## config.mk

```make
export PLATFORM = asap7
export DESIGN_NAME = sarray_ctrl
export DESIGN_NICKNAME = d
export VERILOG_FILES = /design/src/rtl/sarray_pkg.sv /design/src/rtl/sarray_lane_gen.sv /design/src/rtl/sarray_ctrl.sv
export SDC_FILE = /design/constraint.sdc
export NUM_CORES = 2
export LEC_CHECK = 0
export BUFFER_PORTS_ARGS = -buffer_cell BUFx4_ASAP7_75t_R
export CAP_MARGIN = 15
export CORE_AREA = 0.8 0.8 50.7 50.9
export CORNER = WC
export CTS_BUF_LIST = BUFx16f_ASAP7_75t_R
export DETAILED_ROUTE_END_ITERATION = 8
export DIE_AREA = 0 0 51.5 51.7
export HOLD_SLACK_MARGIN = 6.0
export PLACE_DENSITY = 0.53
export SYNTH_ARGS = -nofsm -noshare
export SYNTH_HDL_FRONTEND = slang
export SYNTH_SLANG_ARGS = --single-unit
```

## constraint.sdc

```tcl
# times in ps, capacitances in fF
create_clock -name clk -period 1245 [get_ports clk]
set_input_delay 62.25 -clock clk [delete_from_list [all_inputs] [get_ports clk]]
set_output_delay 62.25 -clock clk [all_outputs]
set_load 1 [all_outputs]
```

## src/rtl/sarray_pkg.sv

```systemverilog
// Shared constants and state encoding for the systolic array sequencer.
// Holds array geometry, TMMA field widths and the default drain length.
package sarray_pkg;

    localparam int SARRAY_H             = 64;
    localparam int TMMA_CNT_WIDTH       = 8;
    localparam int TMMA_PRECISION_WIDTH = 2;
    localparam int DRAIN_CYC            = 130;

    typedef enum logic [2:0] {
        ST_IDLE,
        ST_FEED,
        ST_DRAIN,
        ST_STORE,
        ST_DONE
    } state_e;

endpackage

```

## src/rtl/sarray_lane_gen.sv

```systemverilog
// Per-lane wavefront window: lane LANE is active for LANE <= s < LANE+K.
// Ports: en_i gate, s_i feed step, k_i K steps; valid_o, cnt_o = s-LANE.
module sarray_lane_gen
    import sarray_pkg::*;
#(
    parameter int CNT_W = 8,
    parameter int S_W   = 14,
    parameter int LANE  = 0
) (
    input  logic             en_i,
    input  logic [S_W-1:0]   s_i,
    input  logic [CNT_W-1:0] k_i,
    output logic             valid_o,
    output logic [CNT_W-1:0] cnt_o
);

    localparam logic [S_W-1:0] R = S_W'(LANE);

    logic [S_W-1:0] off;

    // off is only meaningful when s_i >= R, which gates valid_o
    assign off     = s_i - R;
    assign valid_o = en_i && (s_i >= R) && (off < S_W'(k_i));
    assign cnt_o   = valid_o ? off[CNT_W-1:0] : '0;

endmodule

```

## src/rtl/sarray_ctrl.sv

```systemverilog
// TMMA tile sequencer: skewed feed wavefront, drain wait, store-C, row count.
// Ports: cmd_* in, rd_* / left_* / top_* / post_storec / busy / done / err out.
module sarray_ctrl #(
    parameter int SARRAY_H  = sarray_pkg::SARRAY_H,
    parameter int CNT_W     = sarray_pkg::TMMA_CNT_WIDTH,
    parameter int PREC_W    = sarray_pkg::TMMA_PRECISION_WIDTH,
    parameter int DRAIN_CYC = sarray_pkg::DRAIN_CYC
) (
    input  logic                      clk,
    input  logic                      rst_n,
    input  logic                      cmd_valid_i,
    output logic                      cmd_ready_o,
    input  logic [CNT_W-1:0]          cmd_k_i,
    input  logic                      cmd_type_i,
    input  logic [PREC_W-1:0]         cmd_prec_i,
    input  logic                      cmd_acc_i,
    output logic                      rd_valid_o,
    output logic [CNT_W-1:0]          rd_idx_o,
    output logic [SARRAY_H-1:0]       left_valid_o,
    output logic [CNT_W*SARRAY_H-1:0] left_cnt_o,
    output logic [SARRAY_H-1:0]       left_type_o,
    output logic [PREC_W*SARRAY_H-1:0] left_prec_o,
    output logic [SARRAY_H:0]         left_acc_o,
    output logic [SARRAY_H-1:0]       top_valid_o,
    output logic [CNT_W*SARRAY_H-1:0] top_cnt_o,
    output logic                      post_storec_valid_o,
    input  logic [SARRAY_H:0]         bot_valid_i,
    output logic                      busy_o,
    output logic                      done_o,
    output logic                      err_o
);

    import sarray_pkg::*;

    // step counter must reach K+H-2
    localparam int S_W = CNT_W + $clog2(SARRAY_H) + 1;
    localparam int D_W = $clog2(DRAIN_CYC + 1);
    localparam int B_W = $clog2(SARRAY_H + 1);

    state_e                      state_q;
    logic [S_W-1:0]              s_q;
    logic [D_W-1:0]              d_q;
    logic [B_W-1:0]              b_q;
    logic [CNT_W-1:0]            k_q;
    logic                        type_q;
    logic [PREC_W-1:0]           prec_q;
    logic                        acc_q;

    logic                        rd_valid_q;
    logic [CNT_W-1:0]            rd_idx_q;
    logic [SARRAY_H-1:0]         left_valid_q;
    logic [CNT_W*SARRAY_H-1:0]   left_cnt_q;
    logic [SARRAY_H-1:0]         left_type_q;
    logic [PREC_W*SARRAY_H-1:0]  left_prec_q;
    logic [SARRAY_H:0]           left_acc_q;
    logic                        post_q;
    logic                        busy_q;
    logic                        done_q;
    logic                        err_q;

    logic [SARRAY_H-1:0]         lane_valid_d;
    logic [CNT_W*SARRAY_H-1:0]   lane_cnt_d;
    logic [SARRAY_H-1:0]         lane_type_d;
    logic [PREC_W*SARRAY_H-1:0]  lane_prec_d;
    logic [SARRAY_H-1:0]         lane_acc_d;

    logic                        feed;
    logic                        rd_en;
    logic                        early;
    logic [S_W-1:0]              s_last;
    logic                        unused_bot;

    assign feed   = (state_q == ST_FEED);
    assign rd_en  = feed && (s_q < S_W'(k_q));
    assign s_last = S_W'(k_q) + S_W'(SARRAY_H - 2);
    // a bottom beat before STORE means the array emitted stray results
    assign early  = (state_q == ST_IDLE) || feed ||
                    (state_q == ST_DRAIN);
    assign unused_bot = ^bot_valid_i[SARRAY_H:1];

    for (genvar r = 0; r < SARRAY_H; r++) begin : g_lane
        sarray_lane_gen #(
            .CNT_W(CNT_W),
            .S_W  (S_W),
            .LANE (r)
        ) u_lane (
            .en_i   (feed),
            .s_i    (s_q),
            .k_i    (k_q),
            .valid_o(lane_valid_d[r]),
            .cnt_o  (lane_cnt_d[r*CNT_W +: CNT_W])
        );
        assign lane_type_d[r] = lane_valid_d[r] & type_q;
        assign lane_acc_d[r]  = lane_valid_d[r] & acc_q;
        assign lane_prec_d[r*PREC_W +: PREC_W] =
            lane_valid_d[r] ? prec_q : '0;
    end

    always_ff @(posedge clk or negedge rst_n) begin
        if (!rst_n) begin
            state_q      <= ST_IDLE;
            s_q          <= '0;
            d_q          <= '0;
            b_q          <= '0;
            k_q          <= '0;
            type_q       <= 1'b0;
            prec_q       <= '0;
            acc_q        <= 1'b0;
            rd_valid_q   <= 1'b0;
            rd_idx_q     <= '0;
            left_valid_q <= '0;
            left_cnt_q   <= '0;
            left_type_q  <= '0;
            left_prec_q  <= '0;
            left_acc_q   <= '0;
            post_q       <= 1'b0;
            busy_q       <= 1'b0;
            done_q       <= 1'b0;
            err_q        <= 1'b0;
        end else begin
            left_valid_q <= lane_valid_d;
            left_cnt_q   <= lane_cnt_d;
            left_type_q  <= lane_type_d;
            left_prec_q  <= lane_prec_d;
            left_acc_q   <= {feed & acc_q, lane_acc_d};
            rd_valid_q   <= rd_en;
            rd_idx_q     <= rd_en ? s_q[CNT_W-1:0] : '0;
            post_q       <= 1'b0;
            done_q       <= 1'b0;
            if (bot_valid_i[0] && early) begin
                err_q <= 1'b1;
            end
            unique case (state_q)
                ST_IDLE: begin
                    if (cmd_valid_i) begin
                        if (cmd_k_i == '0) begin
                            err_q <= 1'b1;
                        end else begin
                            k_q     <= cmd_k_i;
                            type_q  <= cmd_type_i;
                            prec_q  <= cmd_prec_i;
                            acc_q   <= cmd_acc_i;
                            s_q     <= '0;
                            b_q     <= '0;
                            busy_q  <= 1'b1;
                            state_q <= ST_FEED;
                        end
                    end
                end
                ST_FEED: begin
                    if (s_q == s_last) begin
                        d_q     <= '0;
                        state_q <= ST_DRAIN;
                    end else begin
                        s_q <= s_q + S_W'(1);
                    end
                end
                ST_DRAIN: begin
                    if (d_q == D_W'(DRAIN_CYC - 1)) begin
                        b_q     <= '0;
                        post_q  <= 1'b1;
                        state_q <= ST_STORE;
                    end else begin
                        d_q <= d_q + D_W'(1);
                    end
                end
                ST_STORE: begin
                    if (bot_valid_i[0]) begin
                        if (b_q == B_W'(SARRAY_H - 1)) begin
                            b_q     <= B_W'(SARRAY_H);
                            done_q  <= 1'b1;
                            state_q <= ST_DONE;
                        end else begin
                            b_q <= b_q + B_W'(1);
                        end
                    end
                end
                ST_DONE: begin
                    busy_q  <= 1'b0;
                    state_q <= ST_IDLE;
                end
                default: begin
                    busy_q  <= 1'b0;
                    state_q <= ST_IDLE;
                end
            endcase
        end
    end

    assign cmd_ready_o         = (state_q == ST_IDLE);
    assign rd_valid_o          = rd_valid_q;
    assign rd_idx_o            = rd_idx_q;
    assign left_valid_o        = left_valid_q;
    assign left_cnt_o          = left_cnt_q;
    assign left_type_o         = left_type_q;
    assign left_prec_o         = left_prec_q;
    assign left_acc_o          = left_acc_q;
    assign top_valid_o         = left_valid_q;
    assign top_cnt_o           = left_cnt_q;
    assign post_storec_valid_o = post_q;
    assign busy_o              = busy_q;
    assign done_o              = done_q;
    assign err_o               = err_q;

endmodule

```

* Yosys cells after proc, flatten, opt, wreduce, memory -nomap -nowiden
Index checks and enable logic that the tools add are counted.
** Word-level totals
- Logic and storage cells :: 660
- Input bits :: 80
- Output and inout port bits :: 1423
- Register bits :: 891
** Operators by class
- Equal/unequal tests :: 14
- Bitwise operators :: 131
- Order comparisons :: 127
- $add $sub $neg :: 67
- Reduce and logical (&&, ||, !) cells :: 142
- Muxes and demuxes :: 160
** Operators by type and width (count)
- 15-bit by 8-bit < comparator with 1-bit output :: 64
- 8-bit two-way mux :: 66
- 15-bit by 6-bit greater-or-equal comparator with 1-bit output (second input constant) :: 32
- 15-bit by 6-bit subtractor with 15-bit output (second input constant) :: 32
- 15-bit by 5-bit greater-or-equal comparator with 1-bit output (second input constant) :: 16
- 15-bit by 5-bit subtractor with 15-bit output (second input constant) :: 16
- 1-bit AND :: 129
- 1-bit logical AND :: 128
- 2-bit two-way mux :: 64
- 15-bit by 4-bit greater-or-equal comparator with 1-bit output (second input constant) :: 8
- 15-bit by 4-bit subtractor with 15-bit output (second input constant) :: 8
- 15-bit by 3-bit greater-or-equal comparator with 1-bit output (second input constant) :: 4
- 15-bit by 3-bit subtractor with 15-bit output (second input constant) :: 4
- 15-bit two-way mux :: 3
- 7-bit two-way mux :: 5
- 15-bit by 2-bit greater-or-equal comparator with 1-bit output (second input constant) :: 2
- 15-bit one-hot mux with 2 select lines :: 1
- 15-bit by 2-bit subtractor with 15-bit output (second input constant) :: 2
- 7-bit one-hot mux with 3 select lines :: 1
- 3-bit two-way mux :: 6
- 8-bit one-hot mux with 2 select lines :: 1
- 15-bit by 1-bit adder with 15-bit output (second input constant) :: 1
- 15-bit by 9-bit equality test with 1-bit output :: 1
- 15-bit by 1-bit greater-or-equal comparator with 1-bit output (second input constant) :: 1
- 24 further kinds :: 46

* Longest topological paths before layout
- Depth in word-level cells :: 8
- Mapped depth :: 13

* Worst setup path before layout
OpenSTA, ideal clock, no wires.
- Path kind :: register to register
- From :: register s_q[1]
- To :: register left_cnt_q[272] (netlist: left_cnt_o[272])
- Setup time :: 35.9 ps
- Required time :: 1209.1 ps
- Path buffers :: 2
- Cell stages (with the launch flop) :: 12
- Data arrival time :: 638.9 ps
- Slack :: 570.3 ps
- Cells stage by stage :: DFFASRHQNx1 > INVx1 > BUFx2 > AO32x1 > AND4x1 > AOI221x1 > AO22x2 > MAJx2 > OA21x2 > OR5x2 > BUFx12f > NOR2x2
** On the way
- Word-level cells in the longest chain between the ends :: 4
- Elaborated cells on any way between the ends :: 6
- Classes of those cells :: 1 x add/sub; 2 x order compare; 1 x mux; 2 x reduce/logical
** Ends and longest elaborated chain
- start, declared :: RTL line sarray_ctrl.sv:41 : logic [S_W-1:0] s_q;
- start signal, assigned :: RTL line sarray_ctrl.sv:155 : s_q <= s_q + S_W'(1);
- 15-bit by 6-bit subtractor with 15-bit output or 15-bit by 6-bit greater-or-equal comparator with 1-bit output (tied branches) :: RTL line sarray_lane_gen.sv:22, sarray_lane_gen.sv:23
- 15-bit by 8-bit < comparator with 1-bit output or 1-bit logical AND (tied branches) :: RTL line sarray_lane_gen.sv:23 : assign valid_o = en_i && (s_i >= R) && (off < S_W'(k_i));
- 1-bit logical AND (*) :: RTL line sarray_lane_gen.sv:23
- 8-bit two-way mux (*) :: RTL line sarray_lane_gen.sv:24 : assign cnt_o = valid_o ? off[CNT_W-1:0] : '0;
- via g_lane[34].u_lane.cnt_o[0] :: RTL line sarray_lane_gen.sv:14 : output logic [CNT_W-1:0] cnt_o
- end signal, assigned :: RTL line sarray_ctrl.sv:122 : left_cnt_q <= lane_cnt_d;
- end, declared :: RTL line sarray_ctrl.sv:52 : logic [CNT_W*SARRAY_H-1:0] left_cnt_q;
The timed path passes the listed nets; every way through them passes the cells marked *.
A chain may end at the register's enable or synchronous reset.

* Final worst setup path
- From :: register s_q[7]
- To :: register left_cnt_q[16] (netlist: left_cnt_o[16])
** On the way
- Word-level cells in the longest chain between the ends :: 4
- Elaborated cells on any way between the ends :: 6
- Classes of those cells :: 1 x add/sub; 2 x order compare; 1 x mux; 2 x reduce/logical
** Ends and longest elaborated chain (RTL line)
- 15-bit by 2-bit subtractor with 15-bit output or 15-bit by 2-bit greater-or-equal comparator with 1-bit output (tied branches) :: sarray_lane_gen.sv:22, sarray_lane_gen.sv:23
- 15-bit by 8-bit < comparator with 1-bit output or 1-bit logical AND (tied branches) :: sarray_lane_gen.sv:23
- 1-bit logical AND (*) :: sarray_lane_gen.sv:23
- 8-bit two-way mux (*) :: sarray_lane_gen.sv:24
- via g_lane[2].u_lane.cnt_o[0] :: sarray_lane_gen.sv:14
Marks and branches as above.

==> impl_metrics.csv <==
group,metric,value,unit
drt,drt-wirelength-per-cell,4.112,um
yosys,synthTopCellsByArea,"DFFASRHQNx1 (47%), BUFx2 (9.4%), INVx1 (6.0%)",
status,status,"complete, no violations",
drt,num_vias,57880,
yosys,yosysSeqAreaShare,46.63,%
final_layout,multi_input_area,269.0,um2
drt,drt_wl_total,30810,um
yosys,yosysMostFrequentCell,"INVx1",
sta,rsz0062_at_grt,"no",
sta,fin_crit,971.1,ps
clock_network,cts.sinks,882,
clock_network,root_buffer,"BUFx16f",
flow_run,drv_cap,0,
final_layout,layout.nets,7066,
power,ir_drop,1756,uV
sta,tns,0,ps
global_route,grt_max_degree,85,
sta,fin_skew,16.01,ps
setup_path,startpoint_type,"flop",
final_layout,drive_gt1_share,37.58,%
setup_path,cp_data_required_time,1360,ps
final_layout,seqCellArea,334.3,um2
floorplan,die_y,51.70,um
setup_path,cp_cell_sequence,"BUFx5 > INVx2 > BUFx2 > AND2x2 > OA21x2 > AO21x1 > AO21x1 > OA211x2 > OA211x2 > AO21x1 > AND2x2",
setup_path,slowest_delay,174,ps
setup_path,path_common_cell,"AO21x1",
setup_path,end_kind,"flop",
global_route,grt_overflow,0,
floorplan,io_pins,1503,
yosys,syn_inst,5442,
sta,hold_viol,0,
clock_network,ctsHoldBuffers,19,
yosys,synth_commonest_cells,"INVx1 (985), BUFx2 (926), DFFASRHQNx1 (882), AND3x1 (417), AND2x2 (356)",
yosys,ys.flop_type,"DFFASRHQNx1",
global_route,grt_pass1_vias,48970,
placed_design,io_buffers,1438,
sta,setup_viol_count_final,0,
clock_network,clk_latency,132,ps
final_layout,synthToLayoutAreaGrowth,22.69,%
floorplan,num_rows,185,
yosys,yosys.area.top_type_share,46.63,%
yosys,ys_seq_elements,882,
clock_network,htree_levels,2,
yosys,synth-async-reset-ratio,100.0,%
power,pwr_density_cell,2204,mW/mm2
setup_path,path_class,"reg2reg",
placed_design,gp_congestion,0.6480,
clock_network,path_clk_slew,26,ps
clock_network,post_cts.repair.setup_buffers,0,
clock_network,cts_tree,"done",
sta,slew_headroom,14.08,%
power,p_leak,13.00,uW
floorplan,die_w,51.50,um
placed_design,place_inst,7373,
floorplan,coreArea,0.002490,mm2
clock_network,max-clock-path-buffers,3,
placed_design,dpl.hpwl,23800,um
yosys,synth_area,717.0,um2
setup_path,crit_arrival,1086,ps
drt,drtPass1Iterations,5,
yosys,ys_warn_count,1,
drt,viasPerCell,7.723,
yosys,yosysTopAreaCell,"DFFASRHQNx1",
final_layout,nFillCells,12210,
sta,fmax,1030,MHz
global_route,grt_use_total,13.24,%
yosys,netlist-cell-type-count,49,
sta,fin_hold_ws,21.02,ps
yosys,avgSynthCellArea,0.1318,um2
global_route,grt_first_pass_wirelength,39930,um
sta,tightest_slew,274.9,ps
final_layout,antenna_cells,0,
sta,period_share,78.00,%
final_layout,instances_no_fill,7494,
floorplan,dieArea,0.002663,mm2
drt,drt.antenna.violating_nets,0,
drt,drc,0,
drt,drtIter0Drc,1465,
sta,report.final.slew_viol_count,0,
setup_path,slowest_stage,"DFFASRHQNx1",
clock_network,cts_buffers,55,
hold_path,hold_path.class,"in2async",
floorplan,initial_core_util,28.80,%
setup_path,path_max_fanout,34,
[cell usage in the layout, fill, tap and decap left out, types with 52 or more instances in the layout]
| cell type | count |
|---|---|
| AO21x1 | 275 |
| NAND2x1 | 178 |
| DFFASRHQNx1 | 882 |
| MAJx2 | 52 |
| INVx1 | 974 |
| AOI21x1 | 58 |
| XNOR2x2 | 195 |
| AND3x1 | 417 |
| OA21x2 | 112 |
| BUFx16f | 55 |
| TIEHIx1 | 882 |
| BUFx2 | 82 |
| OR2x2 | 91 |
| NOR2x1 | 334 |
| OAI21x1 | 55 |
| BUFx4 | 1437 |
| OA211x2 | 87 |
| AND2x2 | 356 |
| AND4x1 | 92 |
| OR3x1 | 57 |
[path summary, 6_finish.rpt]
kind                                start               to  slack, ps  depth (start not counted)
max                                s_q[7]   left_cnt_o[16]        274                         11
min                                 rst_n   left_cnt_o[33]         21                          4
max reg2reg                        s_q[7]   left_cnt_o[16]        274                         11
min reg2reg                        busy_o           busy_o         86                          1
max in group asynchronous           rst_n  left_prec_o[99]        911                          5
min in group clk           bot_valid_i[0]           b_q[6]         28                          4
[final cells by class]
class / instances / share of cell area, %
multi-input combinational: 2616 / 30.57
inverter: 988 / 4.957
timing repair buffer: 1561 / 17.91
tap: 463 / 1.535
clock inverter: 47 / 0.6281
clock buffer: 55 / 2.005
sequential: 882 / 38.01
tie: 882 / 4.385
[cell families (layout without fill, tap and decap cells)]
family | Yosys count | after routing | synth area share (%)
flip-flops | 882 | 882 | 46.63
AO/OA/AOI/OAI | 762 | 762 | 11.97
other | 1 | 882 | 0.006100
AND/OR/NAND/NOR | 1599 | 1599 | 20.04
adder cells (fa/ha/maj) | 52 | 52 | 0.9516
XOR/XNOR | 203 | 203 | 4.541
buffers and inverters | 1943 | 2651 | 15.86
[flip-flops by register name, summed over array words and instances, names as in the netlist]
register	flops
left_cnt_o	512
left_valid_o	64
state_q	3
left_prec_o	128
prec_q	2
left_type_o	64
s_q	15
done_o	1
b_q	7
busy_o	1
acc_q	1
post_storec_valid_o	1
left_acc_o	65
k_q	8
d_q	8
err_o	1
type_q	1
[layer usage]
| metal | GRT usage [%] | up-vias | routed length, um |
|---|---|---|---|
| M1 | - | 18610 | - |
| M2 | 29.04 | 32930 | 11030 |
| M3 | 26.16 | 5140 | 14290 |
| M4 | 6.473 | 1178 | 4038 |
| M5 | 3.302 | 12 | 1408 |
| M6 | 0.004639 | 6 | 20 |
| M7 | 0.08484 | - | 28 |
[where the power goes]
| group | switching, uW | internal (uW) |
|---|---|---|
| clock network | 258 | 251 |
| logic | 637 | 365 |
| registers | 28.7 | 386 |
| total | 924 | 1000 |
[worst max-delay path: cells and delay by family, from the launching register on]
kind                   cells  cell delay (ps)
buffers and inverters      3              294
AOI/OAI and AO/OA          6              330
DFF                        1              174
and+or+nand+nor            2              109
[through the flow]
step           util, %  instance area (um2)  setup slack [ps]  total power (uW)
6_report         35.33                879.7             273.9              1939
5_1_grt          35.33                879.7             269.1              1991
4_1_cts          35.33                879.7             298.5              1928
3_5_place_dp     34.35                855.1             307.9              1416
3_3_place_gp     34.35                855.1             313.0              1410
2_1_floorplan        -                755.6             570.3              1198
(Power assumes the default switching activity.)
